$ cat src/rtl/mgmt_irq_ctrl.sv
// Management interrupt controller: edge-captured PENDING/ENABLE with lowest-index CLAIM over a TL-UL register port.
// Optional TEST (write-1-to-set) register is compiled in with MGMT_IRQ_CTRL_TEST_EN.

package tlul_pkg;

   localparam logic [2:0] PutFullData    = 3'h0;
   localparam logic [2:0] PutPartialData = 3'h1;
   localparam logic [2:0] Get            = 3'h4;
   localparam logic [2:0] AccessAck      = 3'h0;
   localparam logic [2:0] AccessAckData  = 3'h1;

   typedef struct packed {
      logic        a_valid;
      logic [2:0]  a_opcode;
      logic [1:0]  a_size;
      logic [7:0]  a_source;
      logic [31:0] a_address;
      logic [3:0]  a_mask;
      logic [31:0] a_data;
      logic        d_ready;
   } tl_h2d_t;

   typedef struct packed {
      logic        d_valid;
      logic [2:0]  d_opcode;
      logic [1:0]  d_size;
      logic [7:0]  d_source;
      logic [31:0] d_data;
      logic        d_error;
      logic        a_ready;
   } tl_d2h_t;

endpackage

module mgmt_irq_ctrl
   import tlul_pkg::*;
#(
   parameter int NumSrc = 8
) (
   input  logic              clk_i,
   input  logic              rst_i,
   input  logic [NumSrc-1:0] intr_src_i,
   input  tl_h2d_t           tl_i,
   output tl_d2h_t           tl_o,
   output logic              irq_external_o
);

`ifdef MGMT_IRQ_CTRL_TEST_EN
   localparam bit TestEn = 1'b1;
`else
   localparam bit TestEn = 1'b0;
`endif

   logic [NumSrc-1:0] src_q, src_d;
   logic [NumSrc-1:0] pend_q, pend_d;
   logic [NumSrc-1:0] en_q, en_d;
   logic              arm_q, arm_d;
   logic              irq_q, irq_d;

   logic              d_valid_q, d_valid_d;
   logic              d_error_q, d_error_d;
   logic [2:0]        d_opcode_q, d_opcode_d;
   logic [1:0]        d_size_q, d_size_d;
   logic [7:0]        d_source_q, d_source_d;
   logic [31:0]       d_data_q, d_data_d;

   logic              a_ready;
   logic              accept;
   logic              is_get, is_put, addr_ok, req_err, wr_en;
   logic [1:0]        reg_sel;
   logic [NumSrc-1:0] wdata, w1c, w1s, edge_det, pend_en;
   logic [31:0]       claim, rdata;
   logic              unused_a_data;

   // Only the low NumSrc data bits are meaningful; the rest are ignored.
   assign unused_a_data = ^tl_i.a_data;

   always_comb begin
      a_ready = !d_valid_q || tl_i.d_ready;
      accept  = tl_i.a_valid && a_ready;

      is_get  = (tl_i.a_opcode == Get);
      is_put  = (tl_i.a_opcode == PutFullData) && (tl_i.a_mask == 4'hF);
      addr_ok = (tl_i.a_address[31:4] == 28'h0) && (tl_i.a_address[1:0] == 2'b00);
      reg_sel = tl_i.a_address[3:2];
      req_err = !(is_get || is_put) || !addr_ok || ((reg_sel == 2'd2) && !TestEn);
      wr_en   = accept && is_put && !req_err;
      wdata   = tl_i.a_data[NumSrc-1:0];
   end

   always_comb begin
      pend_en = pend_q & en_q;
      claim   = '0;
      for (int i = NumSrc - 1; i >= 0; i--) begin
         if (pend_en[i]) begin
            claim = 32'(i + 1);
         end
      end

      // Read data reflects register state before this cycle's updates.
      rdata = '0;
      case (reg_sel)
         2'd0:    rdata[NumSrc-1:0] = pend_q;
         2'd1:    rdata[NumSrc-1:0] = en_q;
         2'd2:    rdata = '0;
         default: rdata = claim;
      endcase
   end

   always_comb begin
      // The first cycle after reset only loads history, so a level held through reset is not an edge.
      edge_det = intr_src_i & ~src_q & {NumSrc{arm_q}};
      src_d    = intr_src_i;
      arm_d    = 1'b1;

      w1c = (wr_en && (reg_sel == 2'd0)) ? wdata : '0;
      w1s = (wr_en && (reg_sel == 2'd2) && TestEn) ? wdata : '0;

      pend_d = (pend_q & ~w1c) | w1s | edge_det;
      en_d   = (wr_en && (reg_sel == 2'd1)) ? wdata : en_q;
      irq_d  = |pend_en;
   end

   always_comb begin
      d_valid_d  = d_valid_q;
      d_error_d  = d_error_q;
      d_opcode_d = d_opcode_q;
      d_size_d   = d_size_q;
      d_source_d = d_source_q;
      d_data_d   = d_data_q;
      if (accept) begin
         d_valid_d  = 1'b1;
         d_error_d  = req_err;
         d_opcode_d = is_get ? AccessAckData : AccessAck;
         d_size_d   = tl_i.a_size;
         d_source_d = tl_i.a_source;
         d_data_d   = (is_get && !req_err) ? rdata : 32'h0;
      end else if (tl_i.d_ready) begin
         d_valid_d = 1'b0;
      end
   end

   always_ff @(posedge clk_i) begin
      if (rst_i) begin
         src_q      <= '0;
         pend_q     <= '0;
         en_q       <= '0;
         arm_q      <= 1'b0;
         irq_q      <= 1'b0;
         d_valid_q  <= 1'b0;
         d_error_q  <= 1'b0;
         d_opcode_q <= '0;
         d_size_q   <= '0;
         d_source_q <= '0;
         d_data_q   <= '0;
      end else begin
         src_q      <= src_d;
         pend_q     <= pend_d;
         en_q       <= en_d;
         arm_q      <= arm_d;
         irq_q      <= irq_d;
         d_valid_q  <= d_valid_d;
         d_error_q  <= d_error_d;
         d_opcode_q <= d_opcode_d;
         d_size_q   <= d_size_d;
         d_source_q <= d_source_d;
         d_data_q   <= d_data_d;
      end
   end

   always_comb begin
      tl_o          = '0;
      tl_o.d_valid  = d_valid_q;
      tl_o.d_opcode = d_opcode_q;
      tl_o.d_size   = d_size_q;
      tl_o.d_source = d_source_q;
      tl_o.d_data   = d_data_q;
      tl_o.d_error  = d_error_q;
      tl_o.a_ready  = a_ready;
   end

   assign irq_external_o = irq_q;

endmodule
$ cat config.mk
export PLATFORM = ihp-sg13g2
export DESIGN_NAME = mgmt_irq_ctrl
export DESIGN_NICKNAME = d
export VERILOG_FILES = /design/src/rtl/mgmt_irq_ctrl.sv
export SDC_FILE = /design/constraint.sdc
export NUM_CORES = 1
export LEC_CHECK = 0
export ABC_AREA = 1
export BUFFER_PORTS_ARGS = -buffer_cell sg13g2_buf_2
export CAP_MARGIN = 20
export CORE_ASPECT_RATIO = 0.5
export CORE_UTILIZATION = 45
export DETAILED_ROUTE_END_ITERATION = 6
export GPL_ROUTABILITY_DRIVEN = 1
export PLACE_DENSITY = 0.77
export SLEW_MARGIN = 40
export SYNTH_ARGS = -nofsm -noshare
export SYNTH_HDL_FRONTEND = slang
export SYNTH_SLANG_ARGS = --single-unit
$ cat constraint.sdc
create_clock -name clk_i -period 1.4 [get_ports clk_i]
set_input_delay 0.35 -clock clk_i [delete_from_list [all_inputs] [get_ports clk_i]]
set_output_delay 0.35 -clock clk_i [all_outputs]
set_load 0.02 [all_outputs]
==> results of run 1 <==
## state kept, by name (all words and copies together) (netlist names), 2 cells and up
signal	cells
d_source_q	8
d_size_q	2
src_q	8
en_q	8
pend_q	8
d_data_q	8
## metal layers
layer | part of all wire | global-route usage | vias up
Metal5 | 0 | 0 | -
Metal4 | 0.0081 | 0 | 0
Metal3 | 0.45 | 0.114 | 18
Metal2 | 0.54 | 0.172 | 896
Metal1 | - | - | 1245
## worst max-delay path by stage
stage | slack [ns] | cells after the start | from | endpoint
after floorplan | 0.12 | 8 | tl_i[0] | en_q[5]$_SDFFE_PP0P_
after global placement | -0.003 | 10 | tl_i[61] | en_q[6]$_SDFFE_PP0P_
after detailed placement | -0.007 | 10 | tl_i[61] | en_q[4]$_SDFFE_PP0P_
after CTS | 0.18 | 10 | tl_i[61] | en_q[4]$_SDFFE_PP0P_
after global routing | 0.06 | 10 | tl_i[57] | en_q[4]$_SDFFE_PP0P_
final | 0.16 | 10 | tl_i[61] | en_q[4]$_SDFFE_PP0P_
## final cells by class
class                      instances  area [sq um]
clock buffer                       9           212
sequential                        47          2300
multi-input combinational        185          1640
fill                             525          3630
timing repair buffer             114          1030
clock inverter                     1          5.44
tie                               73           530
inverter                          28           152
## cell families (layout without fill, tap and decap cells)
group | count (synthesis) | in the layout | synth area share
other cells | 2 | 73 | 0.00328
flops | 47 | 47 | 0.521
buf+inv | 69 | 152 | 0.106
compound gates | 70 | 70 | 0.149
simple gates | 115 | 115 | 0.222
## critical path, delay by kind of cell
family / cells / cell delay, ns
buf+inv: 2 / 0.21
compound gates: 2 / 0.15
simple gates: 6 / 0.58
## through the flow
| step | power (uW) | util | hold WS, ns | setup TNS (ns) | cell area [sq um] |
|---|---|---|---|---|---|
| after floorplan | 2050 | - | 0.276 | 0 | 4940 |
| after global placement | 2150 | 0.595 | 0.275 | -0.00429 | 5650 |
| after detailed placement | 2150 | 0.595 | 0.282 | -0.00692 | 5650 |
| after CTS | 2960 | 0.618 | 0.290 | 0 | 5870 |
| after global routing | 3050 | 0.618 | 0.307 | 0 | 5870 |
| final | 2940 | 0.618 | 0.289 | 0 | 5870 |
## power groups by stage
stage	logic, uW	registers (uW)	clock network, uW
after floorplan	135	1920	0
after detailed placement	244	1910	0
after CTS	245	1890	824
after global routing	279	1900	876
after global placement	240	1910	0
final	248	1890	800
## placed cells by master, fill, tap and decap left out, drive strengths merged
cell / n
a22oi: 8
and2: 3
nor2: 22
and3: 2
nand2: 49
tielo: 26
a21oi: 39
o21ai: 21
nand3b: 8
nand3: 5
nor4: 1
buf: 123
a21o: 2
nor2b: 8
nand2b: 6
inv: 29
nor3: 2
dfrbpq: 47
tiehi: 47
nand4: 9
==> flow_summary.toml, run 1 <==
[sta]
max_freq_mhz = 809
drv_fanout = 0
period_needed_ns = 1.24
skew_ns = 0.00223
finalHoldViolCount = 0
rsz0062_at_grt = "false"
setup_viol = 0
layout_setup_ws_ns = 0.164
tightest_slew_ns = 0.259
min_period_over_period = 0.883
drv_slew = 0
slew-limit-headroom = 0.897

[worst_setup_path]
slowest_delay_ns = 0.16
worst-path-max-fanout = 8
worstSetupEndpointType = "register"
r2r_slack_ns = 0.34
crit_type = "in2reg"
ff2ff_path_depth = 7
r2r_start = "d_valid_q$_SDFFE_PP0P_"
startpoint_type = "primary input"
crit_slowest_cell = "nand3_1"
reg2reg_to = "d_data_q[0]$_SDFFE_PP0P_"
crit_required_ns = 1.45
worstPathArrival_ns = 1.29
path_cells = "buf_2, nor2_1, nand2_1, nor2_1, nand3_1, nor2_1, nand3_1, buf_2, o21ai_1, a21oi_1"
path_common_cell = "nor2_1"

[power]
p_clk_frac = 0.272
p_sw_frac = 0.166
ir_drop_mv = 7.46
power.switching_uw = 490
power.internal_uw = 2450
p_comb_frac = 0.084
power_density_mw_per_mm2 = 501
p_leak_uw = 0.254
power.share.sequential = 0.644

[clock_tree]
numClockSinks = 47
cts-root-buf = "buf_8"
cts_tree = "built"
clkTransAtPathRegs_ns = 0.03
ctsResizeCount = 0
cts.path.max_buffers = 2
htree_levels = 3
postCtsSetupRepairBufs = 0
holdBufCountCts = 0
numCtsBuffers = 9
clkLatencyLatePin_ns = 0.17

[run_status]
run_status = "finished, final reports clean"

[yosys]
synth_area_sq_mm = 0.00442
synth_commonest_cells = "48 x nand2_1, 47 x dfrbpq_1, 39 x a21oi_1"
syn_inst = 303
ys_seq_elements = 47
avgSynthCellArea_sq_um = 14.6
synth.distinct_cells = 24
yosysMostFrequentCell = "nand2_1"
ys.flop_type = "dfrbpq_1"
ys_seq_area_frac = 0.521
synth_top_area_frac = 0.521
ys_top_cells_by_area = "dfrbpq_1 52%, a21oi_1 8.0%, nand2_1 7.9%"
ys_warn_count = 1
synth_top_area_cell = "dfrbpq_1"

[detailed_routing]
wl_metal3_microns = 4120
drt-total-wl_microns = 9120
avgViaCountPerCell = 4.72
antenna_left = 0
dr.pass1.iters = 4
dr.first_iter.drc_count = 86
drt-metal2-wl_microns = 4930
vias = 2159
route.metal4.wl_microns = 74
drc_errors = 0
wl_per_cell_microns = 20.0

[global_route]
antenna_found_initial = 0
grt_pass1_vias = 2321
grt_usage = 0.0696
grt_max_degree = 9
grt_overflow_total = 0
grt_pass1_wl_microns = 14200

[worst_hold_path]
worstHoldPathType = "reg2reg"
hold_path_end = "d_source_q[4]$_SDFFE_PP0P_"
worstHoldPathCells = 2
hold_start = "d_source_q[4]$_SDFFE_PP0P_"

[flow_run]
cap_violations = 0

[place]
placed_cells = 447
io_buffers = 91
place.gp.congestion = 0.494
dpl_worst_slack_ns = -0.00692
dpl.hpwl_microns = 7770

[floorplan]
io_pins = 142
fp.coreArea_sq_mm = 0.00950
num_rows = 18
die_h_microns = 105
dieArea_sq_mm = 0.0184
nWellTaps = 0
start_util = 0.465
die_w_microns = 175

[finish]
drive_gt1_frac = 0.234
syn2layout_area_growth_pct = 32.8
stdcell_count = 457
nets = 551
diodes = 0
Note: power is estimated with default switching activity, not from simulation.
==> inputs of run 2 (changes only) <==
CELL_PAD_IN_SITES_DETAIL_PLACEMENT = 2   (was not set)
CELL_PAD_IN_SITES_GLOBAL_PLACEMENT = 2   (was not set)
CORE_UTILIZATION = 24   (was 45)
PLACE_DENSITY = 0.74   (was 0.77)
clock period = 1.1 ns   (was 1.4 ns; I/O delays follow)
==> run 2 against run 1 <==
Compared with the run above: sequential power up 28%; sequential share of layout area fell by 2.5 points; die area increased by 61%; the run now ends with setup timing unresolved; final cell count grew 3.5%; setup slack got worse by 0.20 ns; register-to-register slack lost 0.32 ns; count of clock-buffer cells in the layout is the same; core utilization fell by 27 points.
==> flow_summary.toml, run 2 (synthesized netlist as in run 1, its figures left out) <==
[run_status]
run_status = "finished with violations"
violations = "setup timing"

[sta]
tightest_slew_ns = 0.197
skew_ns = 0.00282
finalHoldViolCount = 0
period_needed_ns = 1.14
hold_ws_ns = 0.261
slew-limit-headroom = 0.922
max_freq_mhz = 878
drv_slew = 0
min_period_over_period = 1.04
drv_fanout = 0
layout_setup_ws_ns = -0.0388
setup_viol = 15
rsz0062_at_grt = "true"

[global_route]
grt_overflow_total = 0
grt_max_degree = 9
grt_pass1_vias = 2561
antenna_found_initial = 0
grt_pass1_wl_microns = 17400
grt_usage = 0.0513

[detailed_routing]
wl_per_cell_microns = 24.5
route.metal4.wl_microns = 31
drt-total-wl_microns = 11600
drc_errors = 0
wl_metal3_microns = 4460
top_layer = "Metal4"
vias = 2271
avgViaCountPerCell = 4.80
drt-metal2-wl_microns = 7090
antenna_left = 0
dr.first_iter.drc_count = 89
dr.pass1.iters = 4

[power]
p_clk_frac = 0.271
power_density_mw_per_mm2 = 610
power.share.sequential = 0.631
power.internal_uw = 3160
p_comb_frac = 0.098
p_leak_uw = 0.752
power.switching_uw = 657
p_sw_frac = 0.172
ir_drop_mv = 8.19

[floorplan]
nWellTaps = 0
die_h_microns = 131
num_rows = 25
io_pins = 142
die_w_microns = 227
dieArea_sq_mm = 0.0297
fp.coreArea_sq_mm = 0.0181
start_util = 0.244

[place]
place.gp.congestion = 0.501
dpl_worst_slack_ns = -0.339
placed_area_sq_mm = 0.00578
io_buffers = 91
dpl.hpwl_microns = 9700
placed_cells = 459

[clock_tree]
clkLatencyLatePin_ns = 0.17
cts-root-buf = "buf_8"
cts.path.max_buffers = 2
htree_levels = 3
holdBufCountCts = 0
numClockSinks = 47
clkTransAtPathRegs_ns = 0.03
numCtsBuffers = 9
cts_tree = "built"

[worst_hold_path]
hold_path_end = "src_q[6]$_SDFF_PP0_"
worstHoldPathCells = 2
worstHoldPathType = "in2reg"
hold_start = "intr_src_i[6]"

[worst_setup_path]
crit_required_ns = 1.15
reg2reg_to = "en_q[7]$_SDFFE_PP0P_"
worst-path-max-fanout = 8
r2r_start = "d_valid_q$_SDFFE_PP0P_"
crit_type = "in2reg"
worstPathArrival_ns = 1.19
ff2ff_path_depth = 7
r2r_slack_ns = 0.02
startpoint_type = "primary input"
worstSetupEndpointType = "register"

[finish]
drive_gt1_frac = 0.283
utilization = 0.346
stdcell_count = 473
syn2layout_area_growth_pct = 41.7
mostFrequentLayoutCell = "buf_2"
fin_area_sq_mm = 0.00626
diodes = 0
nets = 567
final_cell_mix = "92 x buf_2, 47 x dfrbpq_1, 47 x tiehi, 44 x nand2_1, 36 x a21oi_1"

[flow_run]
cap_violations = 0
run 2: changes by cell type in the layout (fill, tap and decap cells not counted), sizes merged:
| cell | before | now |
|---|---|---|
| buf | 123 | 139 |
run 2: worst max-delay path by stage:
stage	to	start	cells after the start
after CTS	en_q[7]$_SDFFE_PP0P_	tl_i[60]	10
after detailed placement	en_q[7]$_SDFFE_PP0P_	tl_i[57]	10
final	pend_q[4]$_SDFF_PP0_	tl_i[61]	12
after global placement	en_q[7]$_SDFFE_PP0P_	tl_i[57]	10
after global routing	en_q[3]$_SDFFE_PP0P_	tl_i[61]	10
after floorplan	en_q[5]$_SDFFE_PP0P_	tl_i[0]	8
run 2: what timing repair did:
item	4_1_cts	5_1_grt
gates resized for setup	9	22
pin swaps	7	15
setup buffers	0	6
endpoints found under the setup margin	25	30
gates cloned	0	0
run 2: through the flow:
stage | total power, uW | TNS, ns
final | 3820 | -0.272
after global routing | 3980 | -2.72
after CTS | 3840 | -0.593
after detailed placement | 2770 | -7.38
after global placement | 2760 | -6.49
after floorplan | 2610 | -0.303
run 2: power by group through the flow:
stage | combinational (uW) | clock, uW | sequential (uW)
2_1_floorplan | 171 | 0 | 2440
3_3_place_gp | 330 | 0 | 2430
3_5_place_dp | 338 | 0 | 2430
4_1_cts | 352 | 1080 | 2410
5_1_grt | 419 | 1150 | 2410
6_report | 375 | 1030 | 2410
run 2: layout make-up:
cell class                      instances  area (sq um)
Fill cell                            1304         11800
Timing Repair Buffer                  130          1350
Multi-Input combinational cell        185          1700
Sequential cell                        47          2300
Clock inverter                          1          5.44
Inverter                               28           158
Clock buffer                            9           212
Tie cell                               73           530
run 2: worst max-delay path: stages:
cell     delay, ns
buf_2         0.06
nor2_2        0.06
nand2_2       0.05
nor2_2        0.05
nand3_1       0.10
nor2_2        0.11
buf_1         0.10
buf_2         0.08
buf_8         0.08
nand4_1       0.08
nand2_1       0.07
a21oi_1       0.07
run 2: metal layers:
| metal | GRT usage | vias to the layer above |
|---|---|---|
| Metal5 | 0 | - |
| Metal2 | 0.136 | 990 |
| Metal1 | - | 1273 |
| Metal4 | 0 | 0 |
| Metal3 | 0.0755 | 8 |
==> inputs of run 3 (changes only) <==
CORE_ASPECT_RATIO = not set   (was 0.5)
RECOVER_POWER = 25   (was not set)
==> run 3 against run 2 <==
Compared with the run above: the flow now finishes without violations; setup slack better by 0.074 ns; total power down 11%; via count down 2.4%; sequential power about the same; sequential cell count unchanged.
==> flow_summary.toml, run 3 (synthesized netlist as in run 1, its figures left out) <==
[run_status]
run_status = "finished, final reports clean"

[clock_tree]
numClockSinks = 47
htree_levels = 3
holdBufCountCts = 0
cts-root-buf = "buf_4"
clkTransAtPathRegs_ns = 0.05
cts_tree = "built"
numCtsBuffers = 9
clkLatencyLatePin_ns = 0.23
cts.path.max_buffers = 2

[place]
placed_cells = 457
io_buffers = 91
dpl.hpwl_microns = 9820
place.gp.congestion = 0.480
dpl_worst_slack_ns = -0.290
placed_area_sq_mm = 0.00574

[worst_setup_path]
slowest_delay_ns = 0.19
worstSetupEndpointType = "register"
startpoint_type = "register"
path_delay_family = "simple AND/OR/NAND/NOR gates"
worst-path-buf-inv = 2
crit_type = "reg2reg"
ff2ff_path_depth = 7
r2r_slack_ns = 0.03
worstPathArrival_ns = 1.17
worst-path-max-fanout = 7
path_depth = 7
crit_slowest_cell = "dfrbpq_2"
path_cells = "nand2b_1, nand2_2, nor3_2, nand3_1, buf_2, buf_1, a21oi_1"
crit_required_ns = 1.20

[global_route]
grt_pass1_wl_microns = 16900
grt_overflow_total = 0
antenna_found_initial = 0
grt_pass1_vias = 2563
grt_max_degree = 9
grt_usage = 0.0521

[finish]
diodes = 0
syn2layout_area_growth_pct = 36.0
drive_gt1_frac = 0.268
nets = 567
fin_area_sq_mm = 0.00601
final_cell_mix = "97 x buf_2, 47 x tiehi, 46 x dfrbpq_1, 45 x nand2_1, 34 x a21oi_1"
mostFrequentLayoutCell = "buf_2"
stdcell_count = 473

[floorplan]
io_pins = 142
start_util = 0.247
fp.coreArea_sq_mm = 0.0179
die_w_microns = 171
die_h_microns = 171
dieArea_sq_mm = 0.0291
num_rows = 35
nWellTaps = 0

[sta]
finalHoldViolCount = 0
slew-limit-headroom = 0.924
skew_ns = 0.00511
fin_tns_setup_ns = 0
setup_viol = 0
drv_slew = 0
layout_setup_ws_ns = 0.0348
hold_ws_ns = 0.201
rsz0062_at_grt = "true"
min_period_over_period = 0.968
max_freq_mhz = 939
drv_fanout = 0
period_needed_ns = 1.07
tightest_slew_ns = 0.191

[worst_hold_path]
worstHoldPathCells = 2
worstHoldPathType = "in2reg"

[power]
power_density_mw_per_mm2 = 568
p_leak_uw = 0.747
ir_drop_mv = 7.59

[flow_run]
cap_violations = 0

[detailed_routing]
drc_errors = 0
dr.pass1.iters = 4
wl_per_cell_microns = 24.3
dr.first_iter.drc_count = 77
drt-total-wl_microns = 11500
vias = 2217
antenna_left = 0
avgViaCountPerCell = 4.69
-- run 3: cell count changes in the layout (fill, tap and decap cells not counted), moves of 3 or more --
cell	previous run	this run
buf_8	20	4
buf_1	23	28
buf_4	3	10
nor2_1	15	18
nor2_2	7	4
buf_2	92	97
-- run 3: power breakdown --
group	switching [uW]	internal (uW)	total, uW
combinational	201	143	344
clock	363	303	667
sequential	24.0	2380	2400
total	587	2830	3410
-- run 3: timing repair --
item / 4_1_cts / 5_1_grt
setup buffers: 0 / 6
gates resized for setup: 1 / 20
setup endpoints to repair: 16 / 28
pin swaps: 0 / 13
-- run 3: through the flow --
step / utilization / power [uW]
finish: 0.336 / 3410
global route: 0.336 / 3550
CTS: 0.328 / 3430
detailed placement: 0.321 / 2760
global placement: 0.321 / 2750
floorplan: - / 2610
-- run 3: layer usage --
layer | routed length [microns] | track usage
Metal5 | 0 | 0
Metal4 | 62 | 0
Metal3 | 4210 | 0.0709
Metal2 | 7200 | 0.146
-- run 3: worst paths after layout --
path                                            startpoint                    endpoint
worst min-delay path                         intr_src_i[7]         src_q[7]$_SDFF_PP0_
worst max register to register      d_valid_q$_SDFFE_PP0P_        en_q[1]$_SDFFE_PP0P_
worst max-delay path                d_valid_q$_SDFFE_PP0P_        en_q[1]$_SDFFE_PP0P_
worst min register to register  d_source_q[4]$_SDFFE_PP0P_  d_source_q[4]$_SDFFE_PP0P_
-- run 3: layout make-up --
| class | instances | area [sq um] |
|---|---|---|
| clock buffer | 9 | 131 |
| clock inverter | 1 | 5.44 |
| fill | 1325 | 11900 |
| inverter | 28 | 158 |
| multi-input combinational | 185 | 1690 |
| sequential | 47 | 2300 |
| tie | 73 | 530 |
| timing repair buffer | 130 | 1190 |
